<file path="config.mk">
export PLATFORM = ihp-sg13g2
export DESIGN_NAME = vliw_hazard_track
export DESIGN_NICKNAME = d
export VERILOG_FILES = /design/src/rtl/vliw_hazard_track.sv
export SDC_FILE = /design/constraint.sdc
export NUM_CORES = 1
export LEC_CHECK = 0
export BUFFER_PORTS_ARGS = -buffer_cell sg13g2_buf_2
export CAP_MARGIN = 20
export CELL_PAD_IN_SITES_DETAIL_PLACEMENT = 0
export CELL_PAD_IN_SITES_GLOBAL_PLACEMENT = 1
export CORE_MARGIN = 22
export CORE_UTILIZATION = 33
export DETAILED_ROUTE_END_ITERATION = 12
export GPL_TIMING_DRIVEN = 0
export PLACE_DENSITY_LB_ADDON = 0.3
export SLEW_MARGIN = 20
export SYNTH_ARGS = -nofsm -noshare
export SYNTH_HDL_FRONTEND = slang
export SYNTH_SLANG_ARGS = --single-unit
</file>
<file path="constraint.sdc">
create_clock -name clk -period 2 [get_ports clk]
set_clock_uncertainty 0.05 [all_clocks]
set_input_delay 0.4 -clock clk [delete_from_list [all_inputs] [get_ports clk]]
set_output_delay 0.4 -clock clk [all_outputs]
set_load 0.05 [all_outputs]
</file>
<file path="src/rtl/vliw_hazard_track.sv">
// ============================================================================
// vliw_hazard_track: per-stage destination tracking for both issue slots plus
// ID stall/flush control. Optional macro: VLIW_STALL_STATS_EN (stall counter).
// Revision: 1.0
// ============================================================================
`default_nettype none

module vliw_hazard_track #(
  parameter int RW  = 5,
  parameter int SCW = 16
) (
  input  logic          clk,
  input  logic          rst,
  input  logic          id_valid,
  input  logic [RW-1:0] id_rs1,
  input  logic [RW-1:0] id_rs2,
  input  logic [RW-1:0] id_rsc,
  input  logic          id_regwr,
  input  logic          id_regwrc,
  input  logic [RW-1:0] id_regdest,
  input  logic [RW-1:0] id_regdestc,
  input  logic          id_memrd,
  input  logic          id_branch,
  input  logic          id_jump,
  input  logic          branch_taken,
  input  logic          jump_taken,
  output logic          stall,
  output logic          flush,
  output logic          p2_regwr1,
  output logic          p2_regwr2,
  output logic [RW-1:0] p2_regdest,
  output logic [RW-1:0] p2_regdestc,
  output logic          p3_regwr,
  output logic          p3_regwrc,
  output logic [RW-1:0] p3_regdest,
  output logic [RW-1:0] p3_regdestc,
`ifdef VLIW_STALL_STATS_EN
  output logic [SCW-1:0] stall_cycles,
`endif
  output logic          p3_memwr
);

  typedef struct packed {
    logic          regwr;
    logic          regwrc;
    logic [RW-1:0] regdest;
    logic [RW-1:0] regdestc;
    logic          memrd;
  } rec_t;

  typedef enum logic [0:0] {
    ST_RUN  = 1'b0,
    ST_HOLD = 1'b1
  } state_t;

  if (RW < 1 || SCW < 1) begin : g_param_check
    $error("vliw_hazard_track: RW and SCW must be positive");
  end

  rec_t       p1_q, p1_d, p2_q, p2_d, p3_q, p3_d;
  state_t     state_q, state_d;
  logic [1:0] cnt_q, cnt_d;
  logic       flush_q, flush_d;

  logic       is_ctrl;
  logic       any_match;
  logic       ld_hit;
  logic       h1, h2;
  logic       hazard;

  function automatic logic match(input rec_t p, input logic [RW-1:0] r);
    return (r != '0) &&
           ((p.regwr && (p.regdest == r)) || (p.regwrc && (p.regdestc == r)));
  endfunction

  function automatic logic ld_match(input rec_t p, input logic [RW-1:0] r);
    return (r != '0) && (p.regdest == r);
  endfunction

  always_comb begin
    is_ctrl   = id_branch | id_jump;
    any_match = match(p1_q, id_rs1) | match(p1_q, id_rs2) | match(p1_q, id_rsc);
    ld_hit    = ld_match(p1_q, id_rs1) | ld_match(p1_q, id_rs2) | ld_match(p1_q, id_rsc);
    h2        = is_ctrl & p1_q.memrd & any_match;
    h1        = (p1_q.memrd & ld_hit) | (is_ctrl & any_match);
    hazard    = id_valid & (state_q == ST_RUN) & (h1 | h2);
  end

  // cnt is the total stall length including the detection cycle; HOLD is only
  // needed for the cycles beyond it, so a 1-cycle hazard stays in RUN.
  always_comb begin
    state_d = state_q;
    cnt_d   = cnt_q;
    stall   = 1'b0;
    if (state_q == ST_RUN) begin
      if (hazard) begin
        stall   = 1'b1;
        cnt_d   = h2 ? 2'd2 : 2'd1;
        state_d = h2 ? ST_HOLD : ST_RUN;
      end
    end else begin
      stall = 1'b1;
      cnt_d = cnt_q - 2'd1;
      if (cnt_q <= 2'd2) begin
        state_d = ST_RUN;
      end
    end
  end

  always_comb begin
    p1_d = '0;
    if (id_valid && !stall && !flush_q) begin
      p1_d.regwr    = id_regwr;
      p1_d.regwrc   = id_regwrc;
      p1_d.regdest  = id_regdest;
      p1_d.regdestc = id_regdestc;
      p1_d.memrd    = id_memrd;
    end
    p2_d    = p1_q;
    p3_d    = p2_q;
    // A stalled bundle re-issues, so its redirect is acted on only once it moves.
    flush_d = (branch_taken | jump_taken) & ~stall;
  end

  always_ff @(posedge clk) begin
    if (rst) begin
      p1_q    <= '0;
      p2_q    <= '0;
      p3_q    <= '0;
      state_q <= ST_RUN;
      cnt_q   <= 2'd0;
      flush_q <= 1'b0;
    end else begin
      p1_q    <= p1_d;
      p2_q    <= p2_d;
      p3_q    <= p3_d;
      state_q <= state_d;
      cnt_q   <= cnt_d;
      flush_q <= flush_d;
    end
  end

`ifdef VLIW_STALL_STATS_EN
  logic [SCW-1:0] stall_cycles_q, stall_cycles_d;

  always_comb begin
    stall_cycles_d = stall_cycles_q;
    if (stall && (stall_cycles_q != '1)) begin
      stall_cycles_d = stall_cycles_q + SCW'(1);
    end
  end

  always_ff @(posedge clk) begin
    if (rst) begin
      stall_cycles_q <= '0;
    end else begin
      stall_cycles_q <= stall_cycles_d;
    end
  end

  assign stall_cycles = stall_cycles_q;
`endif

  assign flush       = flush_q;
  assign p2_regwr1   = p2_q.regwr;
  assign p2_regwr2   = p2_q.regwrc;
  assign p2_regdest  = p2_q.regdest;
  assign p2_regdestc = p2_q.regdestc;
  assign p3_regwr    = p3_q.regwr;
  assign p3_regwrc   = p3_q.regwrc;
  assign p3_regdest  = p3_q.regdest;
  assign p3_regdestc = p3_q.regdestc;
  assign p3_memwr    = p3_q.memrd;

endmodule

`default_nettype wire
</file>
# Word level (Yosys, flattened, before mapping)
# Cells that the tools add are included.
classes:
  n_reduce_logical: 24
  muxes: 9
  add_sub_neg: 1
  eq_ne: 6
  magnitude_cmp: 1
  bitwise: 18
op_table:
  columns: ["cell", "n"]
  rows:
  - ["$eq A5 B5 Y1", 6]
  - ["$reduce_bool A5 Y1", 3]
  - ["$logic_and A1 B1 Y1", 14]
  - ["$or A1 B1 Y1", 8]
  - ["$and A1 B1 Y1", 7]
  - ["$mux W1", 6]
  - ["$mux W2", 3]
  - ["$logic_or A1 B1 Y1", 3]
  - ["$not A1 Y1", 3]
  - ["$le A2 B2 Y1 const B", 1]
  - ["$logic_not A1 Y1", 2]
  - ["$reduce_bool A2 Y1", 1]
  - ["$reduce_or A2 Y1", 1]
  - ["$sub A2 B1 Y2 const B", 1]
totals:
  output_inout_bits: 27
  input_bits: 35
  reg_bits: 43
  word_cells: 77

# Depth between registers and ports, before layout
# Gate-level depths: netlist (run 1).
logic_depth:
  ltp_word: 17
  mapped_depth: 8
  mapped_depth_nobuf: 7

# Least setup slack after synthesis (run 1)
# OpenSTA, ideal clock, no wires.
synth_path:
  path_type: "input port to output port"
  start: "input id_rs1[2]"
  end: "output stall"
  t_arrival_ns: 1.341
  stages: 6
  n_path_buf: 0
  t_required_ns: 1.550
  path_slack_ns: 0.209
  path_cell_list: "nor4_2 > a221oi_1 > a22oi_1 > a22oi_1 > a221oi_1 > inv_1"
synth_via:
  elab_chain_len: 12
  elab_cells_between_ends: 20
  cone_classes: "eq/ne: 2; mux: 2; bitwise: 10; reduce/logical: 6"
synth_lines:
  columns: ["element", "line", "rtl"]
  rows:
  - ["from (decl)", "15", "input logic [RW-1:0] id_rs1,"]
  - ["$eq A5 B5 Y1, on equally long branches", "73, 77", null]
  - ["$logic_and A1 B1 Y1", "73", "((p.regwr && (p.regdest == r)) || (p.regwrc && (p.regdestc == r)));"]
  - ["$logic_or A1 B1 Y1", "73", null]
  - ["$logic_and A1 B1 Y1", "72", "return (r != '0) &&"]
  - ["$or A1 B1 Y1 (2 in a row)", "82", "any_match = match(p1_q, id_rs1) | match(p1_q, id_rs2) | match(p1_q, id_rsc);"]
  - ["$and A1 B1 Y1", "85", "h1 = (p1_q.memrd & ld_hit) | (is_ctrl & any_match);"]
  - ["$or A1 B1 Y1", "85", null]
  - ["$or A1 B1 Y1 *", "86", "hazard = id_valid & (state_q == ST_RUN) & (h1 | h2);"]
  - ["$and A1 B1 Y1 *", "86", null]
  - ["$mux W1 *", "96", "if (hazard) begin"]
  - ["$mux W1 *", "95", "if (state_q == ST_RUN) begin"]
  - ["to (decl)", "27", "output logic stall,"]
# Every way passes the cells marked *; elsewhere a longest branch is shown, timed or not.

# Worst setup path after layout (run 1)
# Ends and elaborated chain as after synthesis.

==> results of run 1 <==
Yosys cell counts:
library cell and n:
sg13g2_tiehi 1, sg13g2_or2_1 4, sg13g2_buf_1 13, sg13g2_a21oi_1 2
sg13g2_xnor2_1 7, sg13g2_nor2b_1 25, sg13g2_inv_1 10, sg13g2_or2_2 2
sg13g2_a21o_1 1, sg13g2_nor4_2 3, sg13g2_a221oi_1 7, sg13g2_dfrbpq_1 43
sg13g2_nor4_1 2, sg13g2_o21ai_1 4, sg13g2_and4_2 1, sg13g2_nor3_1 3
sg13g2_nand3_1 1, sg13g2_xor2_1 19, sg13g2_nor3_2 1, sg13g2_and2_1 13
sg13g2_nand4_1 2, sg13g2_nand2_1 7, sg13g2_buf_8 1, sg13g2_nor2_1 8
sg13g2_a22oi_1 4
critical path, delay by kind of cell:
kind / cells / cell delay [ns]
AO/OA/AOI/OAI: 4 / 0.53
buffers and inverters: 3 / 0.28
AND/OR/NAND/NOR: 1 / 0.16
state kept, by name, summed over array words and instances, names as in the netlist, 2 cells and up:
register and flops:
cnt_q 2, p1_q 13, p2_regdest 5, p2_regdestc 5, p3_regdest 5, p3_regdestc 5
per-layer routing:
layer,wire [um],up-vias
Metal1,-,835
Metal2,3680,560
Metal3,2970,12
Metal4,65,0
Metal5,0,-
cell families (layout without fill, tap and decap cells):
kind of cell,Yosys count,after routing,share of synthesized area
AO/OA/AOI/OAI,18,18,0.0595
XOR/XNOR,26,26,0.106
buffers and inverters,24,106,0.0483
flip-flops,43,43,0.591
other,1,43,0.00204
AND/OR/NAND/NOR,72,72,0.193
power by group through the flow:
stage | combinational [W] | sequential [W] | clock, W
floorplan | 0.0000655 | 0.00121 | 0
global placement | 0.000121 | 0.00121 | 0
detailed placement | 0.000124 | 0.00121 | 0
CTS | 0.000125 | 0.00119 | 0.000384
global route | 0.000137 | 0.00119 | 0.000413
finish | 0.000125 | 0.00119 | 0.000366
worst paths after layout:
path,from,end,slack [ns]
worst max-delay path,id_rs1[2],stall,0.16
worst min-delay path,p2_q[0],p3_memwr,0.22
worst max register to register,p1_q[7],p1_q[1],0.24
worst min register to register,p2_q[0],p3_memwr,0.22
stage by stage:
stage	utilization	total power, W	cell area (um2)	instances	hold slack [ns]
3_5_place_dp	0.421	0.00133	4450	291	0.204
4_1_cts	0.437	0.00170	4620	307	0.221
3_3_place_gp	0.418	0.00133	4420	287	0.202
2_1_floorplan	-	0.00128	3870	226	0.196
6_report	0.438	0.00168	4640	308	0.218
5_1_grt	0.438	0.00174	4640	308	0.231
final cells by class:
cell class / count / area [um2] / share of cell area
Tie cell: 43 / 312 / 0.0673
Clock inverter: 5 / 27.2 / 0.00587
Timing Repair Buffer: 68 / 610 / 0.131
Multi-Input combinational cell: 116 / 1280 / 0.276
Clock buffer: 9 / 131 / 0.0282
Buffer: 14 / 118 / 0.0254
Inverter: 10 / 54.4 / 0.0117
Sequential cell: 43 / 2110 / 0.454
timing repair:
item	CTS	global route
pin swaps	1	2
resized for setup	0	1
setup buffers	2	1
hold endpoints to repair	0	0
setup endpoints to repair	1	1
==> report_table.html, run 1 <==
<table>
<tr><th>Metric</th><th>Value</th></tr>
<tr><th colspan="2">Power and ir drop</th></tr>
<tr><td>Peak supply drop</td><td>3.30 mV</td></tr>
<tr><td>Leak pwr</td><td>385 nW</td></tr>
<tr><td>Net Sw Power</td><td>0.000270 W</td></tr>
<tr><td>Logic gate share of total power</td><td>0.074</td></tr>
<tr><td>P per Cell Area</td><td>363 mW/mm2</td></tr>
<tr><td>Net switching fraction of the power</td><td>0.160</td></tr>
<tr><td>Share of total power in the clock network</td><td>0.217</td></tr>
<tr><td>Power share of the sequential group</td><td>0.709</td></tr>
<tr><td>Internal portion of total power</td><td>0.00141 W</td></tr>
<tr><th colspan="2">Floorplanning</th></tr>
<tr><td>Core footprint</td><td>0.0106 mm2</td></tr>
<tr><td>Number of well taps</td><td>0</td></tr>
<tr><td>Die outline area</td><td>0.0219 mm2</td></tr>
<tr><td>Vertical die dimension</td><td>148 um</td></tr>
<tr><td>Starting utilization of the core area</td><td>0.337</td></tr>
<tr><td>Number of placement rows</td><td>27</td></tr>
<tr><td>Number of I/O pins</td><td>62</td></tr>
<tr><td>Width of the chip</td><td>148 um</td></tr>
<tr><th colspan="2">Finish</th></tr>
<tr><td>P&amp;R area growth vs syn</td><td>30.1%</td></tr>
<tr><td>Fillers</td><td>687</td></tr>
<tr><td>Post-layout net count</td><td>340</td></tr>
<tr><td>Antenna cell count</td><td>0</td></tr>
<tr><td>Most frequent standard cell in the layout excluding fill and tap cells</td><td>sg13g2_buf_2</td></tr>
<tr><td>Top library cells by usage in the layout, fill and taps aside</td><td>sg13g2_buf_2, sg13g2_dfrbpq_1, sg13g2_tiehi</td></tr>
<tr><td>Fraction of layout instances using a drive strength above 1</td><td>0.253</td></tr>
<tr><th colspan="2">Worst setup path</th></tr>
<tr><td>Crit path arrival time</td><td>1.39 ns</td></tr>
<tr><td>Cells along the critical path</td><td>buf_2, nor4_2, a221oi_1, a22oi_1, a22oi_1, a221oi_1, inv_1, buf_4</td></tr>
<tr><td>Worst setup path class</td><td>in -&gt; out</td></tr>
<tr><td>Startpoint types</td><td>input pin</td></tr>
<tr><td>Depth of the worst register-to-register path</td><td>10</td></tr>
<tr><td>Largest stage delay on the critical path</td><td>0.20 ns</td></tr>
<tr><td>Largest fanout on the critical path</td><td>4</td></tr>
<tr><td>Kind of end point of the critical path</td><td>primary output</td></tr>
<tr><td>Critical-path cell with the highest stage delay</td><td>sg13g2_a221oi_1</td></tr>
<tr><td>Data required, critical path</td><td>1.55 ns</td></tr>
<tr><th colspan="2">Clock tree</th></tr>
<tr><td>Number of buffers on the longest clock path</td><td>2</td></tr>
<tr><td>Number of H-tree branching levels</td><td>3</td></tr>
<tr><td>CTS root buf</td><td>sg13g2_buf_4</td></tr>
<tr><td>Clock Sink Count</td><td>43</td></tr>
<tr><td>CTS Hold Bufs</td><td>0</td></tr>
<tr><td>Insertion delay of the later-clocked pin in the worst-skew pair</td><td>0.23 ns</td></tr>
<tr><td>Clock tree from TritonCTS</td><td>built</td></tr>
<tr><td>Num CTS Buffers</td><td>9</td></tr>
<tr><td>Clock-pin slew of the registers on the worst-case setup and hold paths</td><td>0.05 ns</td></tr>
<tr><th colspan="2">Global route</th></tr>
<tr><td>Grt ovf</td><td>0</td></tr>
<tr><td>Metal2 demand-to-capacity share in global routing</td><td>0.115</td></tr>
<tr><td>Grt Metal3 use</td><td>0.0688</td></tr>
<tr><td>Global Route Usage Sum</td><td>0.0445</td></tr>
<tr><td>Maximum number of pins on one net before global-route repair</td><td>9</td></tr>
<tr><td>Number of antenna violations at the first check in global routing</td><td>0</td></tr>
<tr><td>Most utilized layer in the global route result</td><td>Metal2</td></tr>
<tr><td>Via count of the first global-routing pass</td><td>1537</td></tr>
<tr><td>Metal4 Track Usage GR</td><td>0</td></tr>
<tr><td>Global-route wire length before repair</td><td>10200 um</td></tr>
<tr><th colspan="2">STA</th></tr>
<tr><td>Setup tns final</td><td>0 ns</td></tr>
<tr><td>Tightest Pin Transition</td><td>0.176 ns</td></tr>
<tr><td>Max Clk Rate</td><td>543 MHz</td></tr>
<tr><td>RSZ-0062 raised after global routing</td><td>false</td></tr>
<tr><td>Final worst-path setup slack</td><td>0.160 ns</td></tr>
<tr><td>Finish-stage setup viols</td><td>0</td></tr>
<tr><td>Final Critical Period</td><td>1.84 ns</td></tr>
<tr><td>Slew Limit Headroom</td><td>0.930</td></tr>
<tr><td>Number of failing hold endpoints at the final stage</td><td>0</td></tr>
<tr><td>Final count of pins violating max slew</td><td>0</td></tr>
<tr><td>Max-fanout violation count</td><td>0</td></tr>
<tr><td>Final period utilization</td><td>0.920</td></tr>
<tr><th colspan="2">Synthesis</th></tr>
<tr><td>Synth top area share</td><td>0.591</td></tr>
<tr><td>Post-synth design cell area</td><td>0.00357 mm2</td></tr>
<tr><td>#FFs+latches synth</td><td>43</td></tr>
<tr><td>Post-synth cell types</td><td>25</td></tr>
<tr><td>Proportion of synthesized chip area in sequential cells</td><td>0.591</td></tr>
<tr><td>Area leader, netlist</td><td>sg13g2_dfrbpq_1</td></tr>
<tr><td>Avg Cell Area, Syn</td><td>19.4 um2</td></tr>
<tr><td>Synthesis Warnings</td><td>1</td></tr>
<tr><td>Cells taking the most area after synthesis</td><td>sg13g2_dfrbpq_1, sg13g2_xor2_1, sg13g2_nor2b_1</td></tr>
<tr><td>Number of instances in the synthesized netlist</td><td>184</td></tr>
<tr><th colspan="2">Worst hold path</th></tr>
<tr><td>Worst hold path depth</td><td>1</td></tr>
<tr><td>Worst hold path class</td><td>reg -&gt; reg</td></tr>
<tr><th colspan="2">Place</th></tr>
<tr><td>Placement-stage worst setup slack</td><td>-0.158 ns</td></tr>
<tr><td>Routability congestion estimate from global placement</td><td>0.511</td></tr>
<tr><td>HPWL after detailed placement</td><td>5540 um</td></tr>
<tr><td>PortBufs</td><td>61</td></tr>
<tr><th colspan="2">Run</th></tr>
<tr><td>Max cap viols</td><td>0</td></tr>
<tr><th colspan="2">Route</th></tr>
<tr><td>Wirelength per Cell</td><td>21.8 um</td></tr>
<tr><td>Number of optimization iterations in the first detailed-route pass</td><td>4</td></tr>
<tr><td>Antenna Nets Post-Route</td><td>0</td></tr>
<tr><td>DRC violation total after the first TritonRoute iteration</td><td>56</td></tr>
<tr><td>Total wire length</td><td>6720 um</td></tr>
<tr><td>Per-cell via count in the routed design</td><td>4.57</td></tr>
<tr><td>Number of vias after detailed routing</td><td>1407</td></tr>
<tr><td>DR DRC count</td><td>0</td></tr>
<tr><th colspan="2">Run status</th></tr>
<tr><td>Status</td><td>complete, no violations</td></tr>
</table>
Note: power is estimated with default switching activity, not from simulation.
==> inputs of run 2 (changes only) <==
==> constraint.sdc (replaced) <==
create_clock -name clk -period 1.7 [get_ports clk]
set_clock_uncertainty 0.05 [all_clocks]
set_input_delay 0.34 -clock clk [delete_from_list [all_inputs] [get_ports clk]]
set_output_delay 0.34 -clock clk [all_outputs]
set_load 0.05 [all_outputs]
==> report_table.html, run 2 (same netlist as run 1, synthesis figures left out) <==
<table>
<tr><th>Metric</th><th>Value</th></tr>
<tr><th colspan="2">Run status</th></tr>
<tr><td>Status</td><td>finished with violations</td></tr>
<tr><td>Violated checks</td><td>setup timing</td></tr>
<tr><th colspan="2">Worst hold path</th></tr>
<tr><td>Worst hold path depth</td><td>2 (+1)</td></tr>
<tr><td>Worst hold path class</td><td>in -&gt; reg</td></tr>
<tr><td>Critical hold path startpoint</td><td>id_regdestc[2]</td></tr>
<tr><td>End point of the worst hold path</td><td>p1_q[3]</td></tr>
<tr><th colspan="2">Worst setup path</th></tr>
<tr><td>Worst R2R End</td><td>cnt_q[1]</td></tr>
<tr><td>Worst R2R Setup Slack</td><td>0.08 ns (-0.16 ns)</td></tr>
<tr><td>Depth of the worst register-to-register path</td><td>14 (+4)</td></tr>
<tr><td>Largest fanout on the critical path</td><td>3 (-1)</td></tr>
<tr><td>Data required, critical path</td><td>1.31 ns (-0.24 ns)</td></tr>
<tr><td>Startpoint types</td><td>input pin</td></tr>
<tr><td>Crit path arrival time</td><td>1.38 ns (about the same)</td></tr>
<tr><td>Worst setup path class</td><td>in -&gt; out</td></tr>
<tr><td>Source of the worst register-to-register timing path</td><td>p1_q[7]</td></tr>
<tr><td>Kind of end point of the critical path</td><td>primary output</td></tr>
<tr><th colspan="2">Power and ir drop</th></tr>
<tr><td>P per Cell Area</td><td>409 mW/mm2 (+13%)</td></tr>
<tr><td>Net switching fraction of the power</td><td>0.162 (+0.00140)</td></tr>
<tr><td>Internal portion of total power</td><td>0.00168 W (+19%)</td></tr>
<tr><td>Net Sw Power</td><td>0.000324 W (+20%)</td></tr>
<tr><td>Power share of the sequential group</td><td>0.700 (-0.009)</td></tr>
<tr><td>Peak supply drop</td><td>3.67 mV (+11%)</td></tr>
<tr><td>Logic gate share of total power</td><td>0.084 (+0.010)</td></tr>
<tr><td>Post-layout power</td><td>0.00201 W (+19%)</td></tr>
<tr><td>Leak pwr</td><td>373 nW (-3.0%)</td></tr>
<tr><td>Share of total power in the clock network</td><td>0.216 (about the same)</td></tr>
<tr><th colspan="2">Finish</th></tr>
<tr><td>Number of flip-flops in the largest register</td><td>13 (unchanged)</td></tr>
<tr><td>Final cell utilization of the core</td><td>0.464 (+0.0254)</td></tr>
<tr><td>Most frequent standard cell in the layout excluding fill and tap cells</td><td>sg13g2_buf_2</td></tr>
<tr><td>Fraction of layout instances using a drive strength above 1</td><td>0.276 (+0.0232)</td></tr>
<tr><td>Post-layout net count</td><td>354 (+4.1%)</td></tr>
<tr><td>Final Cell Area</td><td>0.00491 mm2 (+5.8%)</td></tr>
<tr><td>P&amp;R area growth vs syn</td><td>37.6%</td></tr>
<tr><td>Top library cells by usage in the layout, fill and taps aside</td><td>sg13g2_buf_2, sg13g2_tiehi, sg13g2_dfrbpq_1</td></tr>
<tr><td>Largest register by flop count</td><td>p1_q</td></tr>
<tr><td>Antenna cell count</td><td>0 (unchanged)</td></tr>
<tr><th colspan="2">Global route</th></tr>
<tr><td>Number of antenna violations at the first check in global routing</td><td>0 (unchanged)</td></tr>
<tr><td>Via count of the first global-routing pass</td><td>1588 (+3.3%)</td></tr>
<tr><td>Global-route wire length before repair</td><td>10500 um (+3.4%)</td></tr>
<tr><td>Global Route Usage Sum</td><td>0.0459 (+0.00143)</td></tr>
<tr><td>Maximum number of pins on one net before global-route repair</td><td>9 (unchanged)</td></tr>
<tr><td>Grt ovf</td><td>0 (unchanged)</td></tr>
<tr><th colspan="2">Route</th></tr>
<tr><td>Per-cell via count in the routed design</td><td>4.61 (+0.89%)</td></tr>
<tr><td>DR DRC count</td><td>0 (unchanged)</td></tr>
<tr><td>Number of optimization iterations in the first detailed-route pass</td><td>4 (unchanged)</td></tr>
<tr><td>Metal4 WL post-DR</td><td>78 um (+20%)</td></tr>
<tr><td>Number of vias after detailed routing</td><td>1484 (+5.5%)</td></tr>
<tr><td>Metal2 routed wirelength after detailed routing</td><td>4000 um (+8.5%)</td></tr>
<tr><td>DRC violation total after the first TritonRoute iteration</td><td>64 (+14%)</td></tr>
<tr><td>Detail Route Metal3 WL</td><td>3040 um (+2.4%)</td></tr>
<tr><td>Total wire length</td><td>7110 um (+5.9%)</td></tr>
<tr><td>Antenna Nets Post-Route</td><td>0 (unchanged)</td></tr>
<tr><td>Wirelength per Cell</td><td>22.1 um (+1.3%)</td></tr>
<tr><th colspan="2">Clock tree</th></tr>
<tr><td>Num CTS Buffers</td><td>9 (unchanged)</td></tr>
<tr><td>Clock-pin slew of the registers on the worst-case setup and hold paths</td><td>0.05 ns (about the same)</td></tr>
<tr><td>Number of H-tree branching levels</td><td>3 (unchanged)</td></tr>
<tr><td>Clock tree from TritonCTS</td><td>built</td></tr>
<tr><td>CTS Hold Bufs</td><td>0 (unchanged)</td></tr>
<tr><td>CTS root buf</td><td>sg13g2_buf_4</td></tr>
<tr><td>Clock Sink Count</td><td>43 (unchanged)</td></tr>
<tr><td>Number of buffers on the longest clock path</td><td>2 (unchanged)</td></tr>
<tr><td>Insertion delay of the later-clocked pin in the worst-skew pair</td><td>0.23 ns (about the same)</td></tr>
<tr><th colspan="2">Floorplanning</th></tr>
<tr><td>Number of placement rows</td><td>27 (unchanged)</td></tr>
<tr><td>Width of the chip</td><td>148 um (unchanged)</td></tr>
<tr><td>Vertical die dimension</td><td>148 um (unchanged)</td></tr>
<tr><td>Die outline area</td><td>0.0219 mm2 (unchanged)</td></tr>
<tr><td>Core footprint</td><td>0.0106 mm2 (unchanged)</td></tr>
<tr><td>Number of well taps</td><td>0 (unchanged)</td></tr>
<tr><td>Number of I/O pins</td><td>62 (unchanged)</td></tr>
<tr><td>Starting utilization of the core area</td><td>0.337 (unchanged)</td></tr>
<tr><th colspan="2">Run</th></tr>
<tr><td>Max cap viols</td><td>0 (unchanged)</td></tr>
<tr><th colspan="2">STA</th></tr>
<tr><td>Max-fanout violation count</td><td>0 (unchanged)</td></tr>
<tr><td>Finish-stage setup viols</td><td>1 (+1)</td></tr>
<tr><td>Final count of pins violating max slew</td><td>0 (unchanged)</td></tr>
<tr><td>WHS</td><td>0.203 ns (-0.0153 ns)</td></tr>
<tr><td>Tightest Pin Transition</td><td>0.192 ns (+0.0164 ns)</td></tr>
<tr><td>Final Critical Period</td><td>1.77 ns</td></tr>
<tr><td>RSZ-0062 raised after global routing</td><td>true</td></tr>
<tr><td>Max Clk Rate</td><td>566 MHz</td></tr>
<tr><td>Final worst-path setup slack</td><td>-0.0666 ns (-0.227 ns)</td></tr>
<tr><td>Number of failing hold endpoints at the final stage</td><td>0 (unchanged)</td></tr>
<tr><td>Final period utilization</td><td>1.04</td></tr>
<tr><td>Slew Limit Headroom</td><td>0.923 (-0.00655)</td></tr>
<tr><th colspan="2">Place</th></tr>
<tr><td>Routability congestion estimate from global placement</td><td>0.511 (unchanged)</td></tr>
<tr><td>Area after detailed placement</td><td>0.00445 mm2 (unchanged)</td></tr>
<tr><td>HPWL after detailed placement</td><td>5540 um (unchanged)</td></tr>
<tr><td>PortBufs</td><td>61 (unchanged)</td></tr>
</table>
-- run 2: cell count changes in the layout (fill, tap and decap cells not counted) --
cell	change
sg13g2_buf_1	+12
sg13g2_dfrbpq_1	-6
sg13g2_dfrbpq_2	+6
sg13g2_buf_2	-4
sg13g2_buf_8	+4
sg13g2_a21oi_1	-2
sg13g2_a21oi_2	+2
sg13g2_buf_16	+2
sg13g2_nor4_1	-1
sg13g2_nor4_2	+1
-- run 2: worst max path at each step --
stage / endpoint / depth (start not counted) / start
6_report: stall / 9 / id_rs1[4]
3_5_place_dp: p1_q[7] / 10 / id_rs1[2]
2_1_floorplan: stall / 6 / id_rs1[2]
4_1_cts: stall / 8 / id_rs1[4]
3_3_place_gp: p1_q[11] / 9 / id_rs1[2]
5_1_grt: stall / 9 / id_rs1[4]
-- run 2: cell type report --
| cell class | count | area (um2) |
|---|---|---|
| plain buffers | 13 | 94.3 |
| clock buffers | 9 | 131 |
| clock inverters | 5 | 27.2 |
| fillers | 669 | 5680 |
| inverters | 10 | 54.4 |
| multi-input cells | 116 | 1300 |
| flip-flops and latches | 43 | 2120 |
| tie cells | 43 | 312 |
| repair buffers | 83 | 869 |
-- run 2: layer usage --
| layer | global-route usage | share of wire |
|---|---|---|
| Metal2 | 0.121 | 0.56 |
| Metal3 | 0.0693 | 0.43 |
| Metal4 | 0 | 0.011 |
| Metal5 | 0 | 0 |
-- run 2: power by group through the flow --
stage	clock (W)	sequential, W	combinational (W)
floorplan	0	0.00143	0.0000771
global placement	0	0.00142	0.000142
detailed placement	0	0.00142	0.000146
CTS	0.000451	0.00140	0.000163
global route	0.000486	0.00140	0.000185
finish	0.000433	0.00140	0.000169
-- run 2: timing repair --
action	CTS	global route
setup buffers	14	7
gates resized for setup	16	6
pin swaps	8	6
setup endpoints to repair	9	12
-- run 2: metrics by stage --
step,setup TNS (ns),std cells,setup WS (ns)
2_1_floorplan,0,226,0.0289
4_1_cts,-0.0444,319,-0.0400
3_5_place_dp,-4.15,291,-0.398
5_1_grt,-0.309,322,-0.201
3_3_place_gp,-3.47,287,-0.270
6_report,-0.0666,322,-0.0666
-- run 2: worst max-delay path, cell delays in order --
cell	delay [ns]
sg13g2_buf_16	0.06
sg13g2_nor4_2	0.16
sg13g2_a221oi_1	0.11
sg13g2_a22oi_1	0.12
sg13g2_buf_1	0.09
sg13g2_a22oi_1	0.07
sg13g2_a221oi_1	0.21
sg13g2_inv_1	0.10
sg13g2_buf_8	0.11
